`config.mk`:
```
export PLATFORM = ihp-sg13g2
export DESIGN_NAME = scan_test_controller_flat
export DESIGN_NICKNAME = d
export VERILOG_FILES = /design/src/rtl/scan_test_controller_if.sv /design/src/rtl/scan_test_controller.sv /design/src/flat_wrapper.sv
export SDC_FILE = /design/constraint.sdc
export NUM_CORES = 1
export LEC_CHECK = 0
export CAP_MARGIN = 20
export CORE_MARGIN = 25
export CORE_UTILIZATION = 55
export CTS_CLUSTER_DIAMETER = 50
export CTS_CLUSTER_SIZE = 8
export DETAILED_ROUTE_END_ITERATION = 8
export DONT_BUFFER_PORTS = 1
export GPL_ROUTABILITY_DRIVEN = 0
export PLACE_DENSITY = 0.74
export SLEW_MARGIN = 20
export SYNTH_ARGS = -nofsm -noshare
export SYNTH_HDL_FRONTEND = slang
export SYNTH_SLANG_ARGS = --single-unit
```
`constraint.sdc`:
```
create_clock -name clk -period 1.5 [get_ports clk]
set_input_delay 0.075 -clock clk [delete_from_list [all_inputs] [get_ports clk]]
set_output_delay 0.075 -clock clk [all_outputs]
set_load 0.05 [all_outputs]
```
`src/rtl/scan_test_controller_if.sv`:
```
// -----------------------------------------------------------------------------
// scan_test_controller_if
//
// Pattern/response channel between a pattern source (ATE or BIST front end)
// and scan_test_controller.
//
//   start_valid / start_ready : pattern request handshake
//   pat_data                  : stimulus, bit 0 shifted first
//   exp_data / exp_mask       : expected response and compare mask (1 = compare)
//   abort                     : drop the pattern currently in flight
//   resp_valid / resp_ready   : response handshake
//   resp_data                 : unloaded response, bit 0 is the first bit out
//   fail                      : masked mismatch flag, valid with resp_valid
//
// master = pattern source, slave = controller.
// -----------------------------------------------------------------------------
interface scan_test_controller_if #(
    parameter int CHAIN_LEN = 4
);
    logic                 start_valid;
    logic                 start_ready;
    logic [CHAIN_LEN-1:0] pat_data;
    logic [CHAIN_LEN-1:0] exp_data;
    logic [CHAIN_LEN-1:0] exp_mask;
    logic                 abort;
    logic                 resp_valid;
    logic                 resp_ready;
    logic [CHAIN_LEN-1:0] resp_data;
    logic                 fail;

    modport master (
        output start_valid, pat_data, exp_data, exp_mask, abort, resp_ready,
        input  start_ready, resp_valid, resp_data, fail
    );

    modport slave (
        input  start_valid, pat_data, exp_data, exp_mask, abort, resp_ready,
        output start_ready, resp_valid, resp_data, fail
    );
endinterface

```
`src/rtl/scan_test_controller.sv`:
```
// -----------------------------------------------------------------------------
// scan_test_controller
//
// Drives one scan chain through complete test cycles: serial load of a
// stimulus pattern, one functional capture edge, serial unload of the
// response, then a masked compare against the expected value.
//
// Ports:
//   clk        : single rising-edge clock shared with the chain flops
//   rst_n      : asynchronous active-low reset
//   bus        : pattern/response channel (slave side)
//   chain_so   : scan-out of the chain's last flop
//   scan_en    : registered chain scan enable
//   scan_in    : registered chain serial input
//   busy       : controller is not idle
//   pat_count  : completed response handshakes (saturating)
//   fail_count : completed handshakes that reported fail (saturating)
// -----------------------------------------------------------------------------
module scan_test_controller #(
    parameter int   CHAIN_LEN = 4,
    parameter logic FILL_BIT  = 1'b0,
    parameter int   CNT_W     = 16
) (
    input  logic                  clk,
    input  logic                  rst_n,
    scan_test_controller_if.slave bus,
    input  logic                  chain_so,
    output logic                  scan_en,
    output logic                  scan_in,
    output logic                  busy,
    output logic [CNT_W-1:0]      pat_count,
    output logic [CNT_W-1:0]      fail_count
);

    localparam int                CW   = $clog2(CHAIN_LEN);
    localparam logic [CW-1:0]     LAST = CW'(CHAIN_LEN - 1);
    localparam logic [CNT_W-1:0]  CMAX = '1;

    typedef enum logic [2:0] {
        S_IDLE,
        S_SHIFT,
        S_CAPTURE,
        S_UNLOAD,
        S_DONE
    } state_t;

    state_t               state_q, state_d;
    logic [CW-1:0]        cnt_q, cnt_d;
    logic [CHAIN_LEN-1:0] pat_sh_q, pat_sh_d;      // stimulus, consumed LSB first
    logic [CHAIN_LEN-1:0] exp_q, exp_d;
    logic [CHAIN_LEN-1:0] mask_q, mask_d;
    logic [CHAIN_LEN-1:0] resp_sh_q, resp_sh_d;    // response being assembled
    logic [CHAIN_LEN-1:0] resp_data_q, resp_data_d;
    logic                 scan_en_q, scan_en_d;
    logic                 scan_in_q, scan_in_d;
    logic                 resp_valid_q, resp_valid_d;
    logic                 fail_q, fail_d;
    logic [CNT_W-1:0]     pat_count_q, pat_count_d;
    logic [CNT_W-1:0]     fail_count_q, fail_count_d;

    logic                 aborting;
    logic                 handshake;
    logic [CHAIN_LEN-1:0] resp_next;

    // Abort only matters while the chain is being driven; IDLE and DONE ignore it.
    assign aborting  = bus.abort &&
                       (state_q == S_SHIFT || state_q == S_CAPTURE || state_q == S_UNLOAD);
    assign handshake = (state_q == S_DONE) && bus.resp_ready;

    // The first bit out enters at the MSB and walks down to bit 0 after N shifts.
    assign resp_next = {chain_so, resp_sh_q[CHAIN_LEN-1:1]};

    // ---------------------------------------------------------------- state reg
    always_ff @(posedge clk or negedge rst_n) begin
        if (!rst_n) begin
            // NOTE: these are small flop vectors, not a RAM array, so resetting
            // every one of them is cheap and keeps outputs defined after reset.
            state_q      <= S_IDLE;
            cnt_q        <= '0;
            pat_sh_q     <= '0;
            exp_q        <= '0;
            mask_q       <= '0;
            resp_sh_q    <= '0;
            resp_data_q  <= '0;
            scan_en_q    <= 1'b0;
            scan_in_q    <= 1'b0;
            resp_valid_q <= 1'b0;
            fail_q       <= 1'b0;
            pat_count_q  <= '0;
            fail_count_q <= '0;
        end else begin
            // NOTE: non-blocking assignments so every register samples the
            // pre-edge values, independent of statement order.
            state_q      <= state_d;
            cnt_q        <= cnt_d;
            pat_sh_q     <= pat_sh_d;
            exp_q        <= exp_d;
            mask_q       <= mask_d;
            resp_sh_q    <= resp_sh_d;
            resp_data_q  <= resp_data_d;
            scan_en_q    <= scan_en_d;
            scan_in_q    <= scan_in_d;
            resp_valid_q <= resp_valid_d;
            fail_q       <= fail_d;
            pat_count_q  <= pat_count_d;
            fail_count_q <= fail_count_d;
        end
    end

    // --------------------------------------------------------------- next state
    always_comb begin
        // NOTE: default first so no path leaves state_d unassigned (no latch).
        state_d = state_q;
        if (aborting) begin
            state_d = S_IDLE;
        end else begin
            case (state_q)
                S_IDLE:    if (bus.start_valid) state_d = S_SHIFT;
                S_SHIFT:   if (cnt_q == LAST)   state_d = S_CAPTURE;
                S_CAPTURE:                      state_d = S_UNLOAD;
                S_UNLOAD:  if (cnt_q == LAST)   state_d = S_DONE;
                S_DONE:    if (handshake)       state_d = S_IDLE;
                default:                        state_d = S_IDLE;
            endcase
        end
    end

    // ------------------------------------------------------ outputs / datapath
    always_comb begin
        cnt_d        = cnt_q;
        pat_sh_d     = pat_sh_q;
        exp_d        = exp_q;
        mask_d       = mask_q;
        resp_sh_d    = resp_sh_q;
        resp_data_d  = resp_data_q;
        scan_en_d    = scan_en_q;
        scan_in_d    = scan_in_q;
        resp_valid_d = resp_valid_q;
        fail_d       = fail_q;
        pat_count_d  = pat_count_q;
        fail_count_d = fail_count_q;

        if (aborting) begin
            scan_en_d = 1'b0;
            scan_in_d = 1'b0;
        end else begin
            case (state_q)
                S_IDLE: begin
                    scan_en_d = 1'b0;
                    scan_in_d = 1'b0;
                    if (bus.start_valid) begin
                        pat_sh_d  = bus.pat_data;
                        exp_d     = bus.exp_data;
                        mask_d    = bus.exp_mask;
                        scan_en_d = 1'b1;
                        scan_in_d = bus.pat_data[0];
                        cnt_d     = '0;
                    end
                end
                S_SHIFT: begin
                    // The chain takes the current bit this edge; present the next.
                    scan_in_d = pat_sh_q[1];
                    pat_sh_d  = pat_sh_q >> 1;
                    cnt_d     = cnt_q + CW'(1);
                    if (cnt_q == LAST) begin
                        scan_en_d = 1'b0;
                        scan_in_d = 1'b0;
                        cnt_d     = '0;
                    end
                end
                S_CAPTURE: begin
                    scan_en_d = 1'b1;
                    scan_in_d = FILL_BIT;
                    cnt_d     = '0;
                end
                S_UNLOAD: begin
                    // chain_so still shows the pre-shift bit at this edge.
                    resp_sh_d = resp_next;
                    cnt_d     = cnt_q + CW'(1);
                    if (cnt_q == LAST) begin
                        scan_en_d    = 1'b0;
                        scan_in_d    = 1'b0;
                        cnt_d        = '0;
                        resp_data_d  = resp_next;
                        fail_d       = |((resp_next ^ exp_q) & mask_q);
                        resp_valid_d = 1'b1;
                    end
                end
                S_DONE: begin
                    if (handshake) begin
                        resp_valid_d = 1'b0;
                        if (pat_count_q != CMAX)
                            pat_count_d = pat_count_q + CNT_W'(1);
                        if (fail_q && fail_count_q != CMAX)
                            fail_count_d = fail_count_q + CNT_W'(1);
                    end
                end
                default: begin
                    scan_en_d = 1'b0;
                    scan_in_d = 1'b0;
                end
            endcase
        end
    end

    assign bus.start_ready = (state_q == S_IDLE);
    assign busy            = (state_q != S_IDLE);
    assign bus.resp_valid  = resp_valid_q;
    assign bus.resp_data   = resp_data_q;
    assign bus.fail        = fail_q;
    assign scan_en         = scan_en_q;
    assign scan_in         = scan_in_q;
    assign pat_count       = pat_count_q;
    assign fail_count      = fail_count_q;

endmodule

```
`src/flat_wrapper.sv`:
```
// flat-port wrapper written by rule: the top's interface ports become plain ports
module scan_test_controller_flat 
#(
    parameter int   CHAIN_LEN = 4,
    parameter logic FILL_BIT  = 1'b0,
    parameter int   CNT_W     = 16
)
  (clk, rst_n, chain_so, scan_en, scan_in, busy, pat_count, fail_count, bus_start_valid, bus_pat_data, bus_exp_data, bus_exp_mask, bus_abort, bus_resp_ready, bus_start_ready, bus_resp_valid, bus_resp_data, bus_fail);
  scan_test_controller_if #(.CHAIN_LEN(CHAIN_LEN)) bus_i ();
  input  logic clk;
  input  logic rst_n;
  input  logic chain_so;
  output logic scan_en;
  output logic scan_in;
  output logic busy;
  output logic [CNT_W-1:0] pat_count;
  output logic [CNT_W-1:0] fail_count;
  input wire logic [$bits(bus_i.start_valid)-1:0] bus_start_valid;
  input wire logic [$bits(bus_i.pat_data)-1:0] bus_pat_data;
  input wire logic [$bits(bus_i.exp_data)-1:0] bus_exp_data;
  input wire logic [$bits(bus_i.exp_mask)-1:0] bus_exp_mask;
  input wire logic [$bits(bus_i.abort)-1:0] bus_abort;
  input wire logic [$bits(bus_i.resp_ready)-1:0] bus_resp_ready;
  output wire logic [$bits(bus_i.start_ready)-1:0] bus_start_ready;
  output wire logic [$bits(bus_i.resp_valid)-1:0] bus_resp_valid;
  output wire logic [$bits(bus_i.resp_data)-1:0] bus_resp_data;
  output wire logic [$bits(bus_i.fail)-1:0] bus_fail;
  assign bus_i.start_valid = bus_start_valid;
  assign bus_i.pat_data = bus_pat_data;
  assign bus_i.exp_data = bus_exp_data;
  assign bus_i.exp_mask = bus_exp_mask;
  assign bus_i.abort = bus_abort;
  assign bus_i.resp_ready = bus_resp_ready;
  assign bus_start_ready = bus_i.start_ready;
  assign bus_resp_valid = bus_i.resp_valid;
  assign bus_resp_data = bus_i.resp_data;
  assign bus_fail = bus_i.fail;
  scan_test_controller #(.CHAIN_LEN(CHAIN_LEN), .FILL_BIT(FILL_BIT), .CNT_W(CNT_W)) u_core (.clk(clk), .rst_n(rst_n), .bus(bus_i), .chain_so(chain_so), .scan_en(scan_en), .scan_in(scan_in), .busy(busy), .pat_count(pat_count), .fail_count(fail_count));
endmodule
```
==> results.md, run 1 <==
* Worst EP arrival at 1.31 ns
* Post-synthesis xor/xnor area fraction at 4.304%
* Share of layout cells above drive strength 1 at under 10%
* CP Capture Type: primary output
* Status: finished, violations left
* Setup ws final at roughly 0.12 ns
* Worst Path Required at about 1.4 ns
* Die X-Extent at between 100 and 150 microns
* Metal4 Use GR at 0%
* # DRC at 0
* Die ar. at ~21000 sq um
* CTS root buffer: buf_4
* Netlist cell types at 29
* Core area at about 8600 sq um
* Area Growth Syn to Fin at 18.15%
* Largest net degree at the start of global routing at 60
* LEAKAGE at around 210 nW
* Slew margin rel. at 87.80%
* F_max at approximately 0.72 GHz
* Area fraction in compound gates after synthesis at under 10%
* Synth Cell Area at 5059 sq um
* Layout filler cell count at 370
* Syn nets at between 200 and 300
* First-pass GRT wire length at 13750 microns
* Syn_area_per_cell at 19.92 sq um
* Max_cap viols at 0
* Slew @ Worst Pin at 0.3058 ns
* Main combinational cell family by area after synthesis: simple AND/OR/NAND/NOR gates
* Final Setup Violations at 0
* Ratio of final minimum period to clock period at between 90% and 100%
* Setup crit start kind: flip-flop
* Total track usage at under 10%
* Antenna violations before repair at 0
* Global route total overflow at 0
* Clock Tree Buf Depth at 2
* Fin nets at 346
* Initial Utilization at between 50% and 60%
* Placed Instance Area at between 5000 and 6000 sq um
* Metal2 GRT Util at roughly 15%
* Via density at 6.027
* Warnings, synthesis at 1
* Final hold vios at 0
* Total clock sinks at approximately 60
* RSZ-0062 raised after global routing: no
* Violated checks: fanout limit
* Worst Setup Path Type: reg -> out
* Tmin final at approximately 1.4 ns
* Antenna diodes at 0
* TritonRoute pass-1 iters at 4
* Max-fanout violation count at 2
* Worst IR Drop VDD at roughly 0.0069 V
* CTS buffer count at 17
* Vias in the first global route at 2072
* Global-route Metal3 utilization at 9.204%
* CTS tree: done
* WL/cell at about 26 microns
* PD cells at 733.5 nW/um^2
* Vias at between 1500 and 2000
* Worst-path clk slew at about 0.030 ns
* Fin util at between 60 and 70%
* Mux share of post-synthesis cell area at ~9%
* Register area at ~2900 sq um
* Drt initial violations at between 100 and 150
* Cell row count at 24
* Antenna Nets Post-Route at 0
* Hold Slack at roughly 0.035 ns
* HPWL Detailed at about 6500 microns
* Sequential fraction of the synthesis area at 57.14%
* N_taps at 0
* Most used routing layer in global routing: Metal2
* CP max FO at 7
* Setup Skew at between 0.002 and 0.003 ns
* Post-route cell area at roughly 6000 sq um
* Simple-gate share of the synthesized area at about a fifth
* Area taken by multi-input logic gates at around 2000 sq um
* # port buffers at 0
* Die height at approximately 150 microns
* Hold Crit Class: in -> reg
* Worst skew pair latency at between 0.3 and 0.4 ns
* Post-CTS Setup Bufs at 0
* Place WS at roughly 0.23 ns
* Seq cells post-synth at 59
* Max Slew Vio Count at 0
* Mapped Cells at about 250
* Drt total wl at around 8800 microns
* Setup_tns at 0 ns
* H-tree depth at 4
* Total I/O pin count at 60
[cell type report]
cell class,count,area share (%)
Clock buffer,17,6.557
Clock inverter,5,0.4554
Inverter,10,0.9107
Multi-Input combinational cell,180,33.21
Sequential cell,59,48.36
Timing Repair Buffer,60,10.50
[where the power goes]
group          total [W]  switching [W]  internal, W
Sequential       0.00259       0.000152      0.00244
Combinational   0.000533       0.000253     0.000279
Clock            0.00126       0.000446     0.000811
[layout by cell type (no fill, tap or decap), types with 2 or more instances in the layout]
master         synthesis  layout
a21o_1                 3       3
a21oi_1               26      26
a22oi_1                3       3
and2_1                12      12
and3_1                 2       2
and4_1                 4       4
buf_1                  2      42
buf_8                  1      16
dfrbpq_1              59      59
dlygate4sd3_1          0      17
inv_1                 10      15
mux2_1                25      25
nand2_1               22      22
nand2b_1               6       6
nand3_1                8       8
nand4_1                8       8
nor2_1                15      15
nor2b_1                6       6
nor3_1                 9       9
nor3_2                 2       2
nor4_2                 2       2
o21ai_1                4       4
or2_1                  4       4
xnor2_1                8       8
xor2_1                 7       7
[layer usage]
metal	up-vias	share of wire (%)	wire, microns
Metal1	1086	-	-
Metal4	0	1.1	97
Metal3	18	45	3910
Metal2	891	54	4754
Metal5	-	0	0
[sequential cells by signal, summed over array words and instances, names as in the netlist, 2 cells and up]
register and count:
u_core.state_q 3, u_core.mask_q 4, u_core.exp_q 4, u_core.resp_sh_q 3
u_core.pat_sh_q 3, u_core.cnt_q 2, u_core.pat_count 16, u_core.fail_count 16
u_core.bus.resp_data 4
[logic make-up after synthesis]
logic type / Yosys count
multiplexers: 25
XOR/XNOR: 15
AO/OA/AOI/OAI: 36
flip-flops: 59
AND/OR/NAND/NOR: 104
buffers and inverters: 15
[critical path: stages, from the launching register on]
cell      delay [ns]
dfrbpq_1        0.20
buf_1           0.14
nor3_1          0.15
buf_1           0.25
inv_1           0.06
buf_1           0.19
[per-stage QoR]
step | instances | total power (W)
after floorplan | 254 | 0.003038
after global placement | 291 | 0.003079
after detailed placement | 291 | 0.003096
after CTS | 329 | 0.004387
after global routing | 331 | 0.004554
final | 331 | 0.004384
[what timing repair did]
item,CTS,global route
hold endpoints to repair,78,59
hold buffers,16,2
resized for setup,0,0
[cells in the mapped netlist]
master    number  area share (%)
nor4_2         2            0.86
a21oi_1       26             4.7
or2_2          1            0.22
nand2_1       22             3.2
or3_1          1            0.25
or2_1          4            0.72
nor2_1        15             2.2
nor2b_1        6             1.1
and4_1         4             1.1
a21o_1         3            0.75
a22oi_1        3            0.64
buf_8          1            0.47
buf_16         2             1.8
nand2b_1       6             1.1
nor3_1         9             1.6
and2_1        12             2.2
and3_1         2            0.50
nor2_2         1            0.22
mux2_1        25             9.0
nand3_1        8             1.4
nand3b_1       1            0.25
xnor2_1        8             2.3
dfrbpq_1      59              57
inv_1         10             1.1
nand4_1        8             1.7
nor3_2         2            0.65
o21ai_1        4            0.72
xor2_1         7             2.0
buf_1          2            0.29
[path summary, 6_finish.rpt]
kind / start / endpoint / slack (ns) / cells after the start
max: u_core.state_q[0] / busy / 0.12 / 5
min: bus_start_valid / u_core.scan_in / 0.04 / 4
max reg2reg: u_core.state_q[1] / u_core.pat_count[14] / 0.22 / 6
min reg2reg: u_core.pat_count[5] / u_core.pat_count[5] / 0.31 / 2
max in group asynchronous: rst_n / u_core.bus.resp_data[2] / 1.02 / 2
min in group asynchronous: rst_n / u_core.pat_count[9] / 0.44 / 2
No activity file was read; power rests on OpenSTA's default activity.
==> run 2: changes to the inputs <==
- ABC_AREA: default -> 1
- CORE_UTILIZATION: 55 -> 60
- PLACE_DENSITY: 0.74 -> 0.79
- clock period: 1.5 -> 1.7 ns (I/O delays scaled with it)
==> results.md, run 2 <==
* Status: finished, violations left
* Violated checks: fanout limit
* Core area at between 8000 and 9000 sq um
* Total track usage at roughly 7%
* Ratio of final minimum period to clock period at between 90% and 100%
* Antenna violations before repair at 0
* Area contributors post-synth: dfrbpq_1 53%, nand2_1 10%, nand3_1 6.3%
* Max layer used: Metal4
* Max_cap viols at 0
* Cells after DPL at roughly 390
* R2R Path End: u_core.fail_count[1]
* Global route total overflow at 0
* Wl on Metal2 at 6130 microns
* Slew margin rel. at between 80% and 90%
* Worst Path Required at around 1.9 ns
* CTS buffer count at 17
* Switching pwr at roughly 0.0012 W
* Max-fanout violation count at 1
* Post-Layout Cell Count at between 400 and 500
* Clk pwr share at between 20% and 30%
* Max incr delay on CP at approximately 0.21 ns
* PD cells at between 600 and 700 nW/um^2
* Sequential share of power at roughly 56%
* Hold Crit Class: in -> reg
* TritonRoute pass-1 iters at 6
* CTS tree: done
* Most common cell after layout, fill and taps aside: buf_1
* Metal4 Wirelength at between 400 and 500 microns
* Antenna Nets Post-Route at 0
* Area Growth Syn to Fin at 24.41%
* Place WS at -0.01572 ns
* Slew @ Worst Pin at around 0.32 ns
* CP Capture Type: flip-flop
* Tmin final at ~1.6 ns
* Metal3 wire length at about 4600 microns
* Int Power at ~0.0034 W
* Final Setup Violations at 0
* Commonest non-fill, non-tap cells in the layout: 69 x buf_1, 65 x nand2_1, 54 x dfrbpq_1, 45 x inv_1, 38 x nand3_1
* Most Frequent Cell on Critical Path: nand2_2
* Layout filler cell count at about 340
* Worst-path clk slew at around 0.030 ns
* Synth top area share at approximately 53%
* Vias in the first global route at 2480
* Leading area contributor after synthesis: dfrbpq_1
* Mapped Cells at between 300 and 400
* Ys flop type: dfrbpq_1
* CP Buf/Inv Count at 2
* Worst IR Drop VDD at about 0.016 V
* Most common cell in the netlist: nand2_1
* Mux share of post-synthesis cell area at about 2%
* Total I/O pin count at 60
* H-tree depth at 4
* Die ar. at about 21000 sq um
* First-pass GRT wire length at roughly 17000 microns
* Clock Tree Buf Depth at 2
* Syn_area_per_cell at 15.48 sq um
* Initial Utilization at between 60% and 70%
* Synth Cell Area at 5463 sq um
* Logic pwr share at between 10% and 20%
* HPWL Detailed at 7383 microns
* Fin nets at 469
* RSZ-0062 raised after global routing: yes
* LEAKAGE at about 160 nW
* Share of layout cells above drive strength 1 at 14.66%
* Post-synthesis xor/xnor area fraction at between 4 and 5%
* Main combinational cell family by area after synthesis: simple AND/OR/NAND/NOR gates
* Drt initial violations at just under 200
* Sw frac at between 20% and 30%
* Setup Skew at 0.004803 ns
* CP Depth at 12
* Final hold vios at 0
* Seq cells post-synth at between 50 and 60
* Worst Setup Path Type: reg -> reg
* Setup crit start kind: flip-flop
* Total clock sinks at 59
* Vias at roughly 2600
* Worst path top cell family by delay: simple AND/OR/NAND/NOR gates
* CTS root buffer: buf_4
* Largest net degree at the start of global routing at 60
* Netlist cell types at 26
* CP cell instances: nand2_2 > nor3_2 > nand4_1 > nor3_2 > nand4_1 > nor3_2 > nand3_1 > buf_4 > nand2_2 > buf_8 > nand2_2 > nand2_2
* N_taps at 0
* Highest-delay cell along the critical path: nand4_1
* Hold Path Sink: u_core.bus.fail
* Fin util at approximately 79%
* Simple-gate share of the synthesized area at 29.16%
* R2r startpoint: u_core.fail_count[1]
* # DRC at 0
* Tot Pwr at 0.004539 W
* Max Slew Vio Count at 0
* Die X-Extent at between 100 and 150 microns
* Worst EP arrival at between 1.5 and 2 ns
* Syn nets at approximately 370
* WL/cell at ~24 microns
* Drt total wl at 11110 microns
* Setup_tns at 0 ns
* # port buffers at 0
* Cell row count at 24
* Commonest cells in the netlist: 75 x nand2_1, 59 x dfrbpq_1, 40 x inv_1, 38 x nand3_1, 32 x nor2_1
* Worst hold path depth at 5
* Worst r2r path cells at 12
* Die height at between 100 and 150 microns
* Sequential fraction of the synthesis area at 52.91%
* Setup ws final at 0.09496 ns
* CP max FO at 5
* Worst skew pair latency at roughly 0.33 ns
* Area fraction in compound gates after synthesis at roughly 5.5%
* Antenna diodes at 0
* Hold Startpoint: chain_so
* R2R Setup Slk at 0.09 ns
* Via density at about 5.7
* Warnings, synthesis at 1
* F_max at 0.6230 GHz
## run 2: layer usage
metal | track usage [%] | vias to the layer above
Metal2 | 19.01 | 1157
Metal1 | - | 1392
Metal3 | 9.923 | 73
Metal5 | 0 | -
Metal4 | 0.08523 | 0
## run 2: worst reg2reg max path, delay by kind of cell, from the launching register on
kind / cells / stage delay, ns
buf+inv: 2 / 0.20
flops: 1 / 0.19
simple gates: 10 / 1.09
## run 2: how the worst max path moves through the flow
stage,startpoint,endpoint,slack [ns]
floorplan,u_core.fail_count[0],u_core.fail_count[10],0.006
global placement,u_core.pat_count[1],u_core.pat_count[12],0.08
detailed placement,u_core.pat_count[1],u_core.pat_count[7],-0.02
CTS,u_core.fail_count[1],u_core.fail_count[13],0.006
global route,u_core.pat_count[1],u_core.pat_count[13],-0.07
finish,u_core.fail_count[1],u_core.fail_count[1],0.09
## run 2: cell type report
type / count / area, sq um / area share (%)
flip-flops and latches: 59 / 2899 / 42.66
multi-input cells: 244 / 2299 / 33.82
inverters: 40 / 217.7 / 3.203
clock inverters: 5 / 27.22 / 0.4004
repair buffers: 89 / 889.1 / 13.08
clock buffers: 27 / 464.5 / 6.834
## run 2: kinds of logic after synthesis
group / after synthesis
and+or+nand+nor: 188
DFF: 59
buffers and inverters: 50
AOI/OAI and AO/OA: 32
xor gates and xnor gates: 18
muxes: 6
## run 2: power groups by stage
stage	sequential (W)	combinational, W	clock, W
4_1_cts	0.00255	0.000737	0.00123
5_1_grt	0.00258	0.000850	0.00130
3_5_place_dp	0.00256	0.000678	0
2_1_floorplan	0.00259	0.000475	0
6_report	0.00255	0.000769	0.00122
3_3_place_gp	0.00256	0.000648	0
## run 2: what timing repair did
item | in CTS | in global routing
endpoints found under the setup margin | 1 | 28
pin swaps | 0 | 9
gates resized for setup | 0 | 23
setup buffers | 1 | 15
hold buffers | 18 | 1
endpoints found under the hold margin | 75 | 1
## run 2: stage by stage
| step | hold slack (ns) | area, sq um |
|---|---|---|
| finish | 0.03746 | 6797 |
| global route | 0.03696 | 6797 |
| CTS | 0.003776 | 6514 |
| detailed placement | 0.2046 | 5721 |
| global placement | 0.1895 | 5721 |
| floorplan | 0.1820 | 5469 |
==> run 3: changes to the inputs <==
- RECOVER_POWER: default -> 100
==> results.md, run 3 (synthesis gave the netlist of run 2 again) <==
* Status: finished, violations left
* Violated checks: fanout limit
* Post-Layout Cell Count at around 460
* Share of layout cells above drive strength 1 at between 10% and 20%
* Wl on Metal2 at around 6200 microns
* RSZ-0062 raised after global routing: yes
* Worst path top cell family by delay: simple AND/OR/NAND/NOR gates
* Cells after DPL at between 300 and 400
* Metal3 wire length at 4581 microns
* HPWL Detailed at between 7000 and 8000 microns
* Hold Path Sink: u_core.bus.fail
* Initial Utilization at a little under two thirds
* Tot Pwr at between 0.004 and 0.005 W
* CP cell instances: nand2_2 > nor2b_2 > nand2_2 > nor2b_2 > nand2_2 > nor2b_2 > nand2_2 > nor2b_2 > nand4_1 > nor2b_2 > nand3_1 > buf_1 > nand2_2 > buf_4 > nor2_1 > nor2_1
* Commonest non-fill, non-tap cells in the layout: 69 x buf_1, 65 x nand2_1, 55 x dfrbpq_1, 45 x inv_1, 38 x nand3_1
* Slew @ Worst Pin at 0.3177 ns
* Tmin final at roughly 1.6 ns
* Final hold vios at 0
* Setup crit start kind: flip-flop
* Metal4 Wirelength at 355 microns
* Worst-path clk slew at 0.03 ns
* Clock Tree Buf Depth at 2
* Most common cell after layout, fill and taps aside: buf_1
* Largest net degree at the start of global routing at 60
* Worst IR Drop VDD at roughly 0.016 V
* Max_cap viols at 0
* Antenna diodes at 0
* Highest-delay cell along the critical path: dfrbpq_1
* Setup Skew at between 0.004 and 0.005 ns
* WL/cell at 23.96 microns
* Vias in the first global route at approximately 2500
* # DRC at 0
* Fin nets at 469
* PD cells at around 670 nW/um^2
* Max-fanout violation count at 1
* R2r startpoint: u_core.pat_count[1]
* Worst skew pair latency at roughly 0.33 ns
* Die X-Extent at 145.4 microns
* First-pass GRT wire length at approximately 17000 microns
* R2R Setup Slk at between 0.09 and 0.1 ns
* Max incr delay on CP at around 0.19 ns
* Antenna violations before repair at 0
* Slew margin rel. at 87.33%
* Total clock sinks at a little under 60
* Cell row count at 24
* CTS buffer count at 17
* Worst hold path depth at 5
* Total track usage at between 6 and 7%
* TritonRoute pass-1 iters at 6
* Hold Startpoint: chain_so
* Worst Path Required at 1.91 ns
* N_taps at 0
* Drt total wl at roughly 11000 microns
* Hold Crit Class: in -> reg
* CP Capture Type: flip-flop
* Ratio of final minimum period to clock period at a little over nine tenths
* Global route total overflow at 0
* Via density at roughly 5.6
* CP max FO at 5
* Core area at roughly 8600 sq um
* F_max at around 0.62 GHz
* CTS root buffer: buf_4
* H-tree depth at 4
* Worst r2r path cells at 16
* Layout filler cell count at ~340
* Max Slew Vio Count at 0
* Worst EP arrival at around 1.8 ns
* Vias at about 2600
* Total I/O pin count at 60
* CP Buf/Inv Count at 2
* Max layer used: Metal4
* Antenna Nets Post-Route at 0
* Drt initial violations at 203
* LEAKAGE at ~160 nW
* Die height at 145.4 microns
* Die ar. at approximately 21000 sq um
* R2R Path End: u_core.pat_count[13]
* CTS tree: done
* # port buffers at 0
* Final Setup Violations at 0
* Worst Setup Path Type: reg -> reg
* Area Growth Syn to Fin at 24.38%
==> run 3: cell count changes in the layout (fill, tap and decap cells not counted) <==
cell / delta
dfrbpq_1: +1
dfrbpq_2: -1
==> run 3: per-layer routing <==
layer | vias to the layer above | track usage [%]
Metal1 | 1392 | -
Metal2 | 1154 | 19.01
Metal3 | 65 | 9.923
Metal4 | 0 | 0.08523
Metal5 | - | 0
==> run 3: worst min-delay path, cell delays in order <==
cell     delay, ns
a21oi_1       0.06
nor2_1        0.04
nand3_1       0.04
nand2_1       0.05
o21ai_1       0.04
==> run 3: worst max-delay path by stage <==
| stage | from | endpoint | slack (ns) | cells past startpoint |
|---|---|---|---|---|
| after floorplan | u_core.fail_count[0] | u_core.fail_count[10] | 0.006 | 11 |
| after global placement | u_core.pat_count[1] | u_core.pat_count[12] | 0.08 | 15 |
| after detailed placement | u_core.pat_count[1] | u_core.pat_count[7] | -0.02 | 15 |
| after CTS | u_core.fail_count[1] | u_core.fail_count[13] | 0.006 | 11 |
| after global routing | u_core.pat_count[1] | u_core.pat_count[13] | -0.08 | 16 |
| final | u_core.pat_count[1] | u_core.pat_count[13] | 0.09 | 16 |
==> run 3: report_power, final <==
group | internal, W | switching (W)
Sequential | 0.00230 | 0.000252
Combinational | 0.000286 | 0.000483
Clock | 0.000782 | 0.000433
Total | 0.00337 | 0.00117
==> run 3: metrics by stage <==
step | util (%) | setup TNS [ns] | instance area [sq um] | hold WS (ns) | setup slack [ns]
3_3_place_gp | 66.69 | 0 | 5721 | 0.1895 | 0.08122
4_1_cts | 75.93 | 0 | 6514 | 0.003776 | 0.006191
3_5_place_dp | 66.69 | -0.01759 | 5721 | 0.2046 | -0.01572
5_1_grt | 79.21 | -1.007 | 6795 | 0.03696 | -0.08164
6_report | 79.21 | 0 | 6795 | 0.03742 | 0.09305
2_1_floorplan | - | 0 | 5469 | 0.1820 | 0.006016
==> run 3: final cells by class <==
class	count	area [sq um]	share of cell area, %
Sequential cell	59	2898	42.64
Multi-Input combinational cell	244	2299	33.83
Clock inverter	5	27.22	0.4005
Clock buffer	27	464.5	6.836
Inverter	40	217.7	3.204
Timing Repair Buffer	89	889.1	13.08
==> run 3: timing repair <==
item | 4_1_cts | 5_1_grt
pin swaps | 0 | 9
setup buffers | 1 | 15
gates resized for setup | 0 | 23
hold buffers | 18 | 1
endpoints found under the hold margin | 75 | 1
endpoints found under the setup margin | 1 | 28
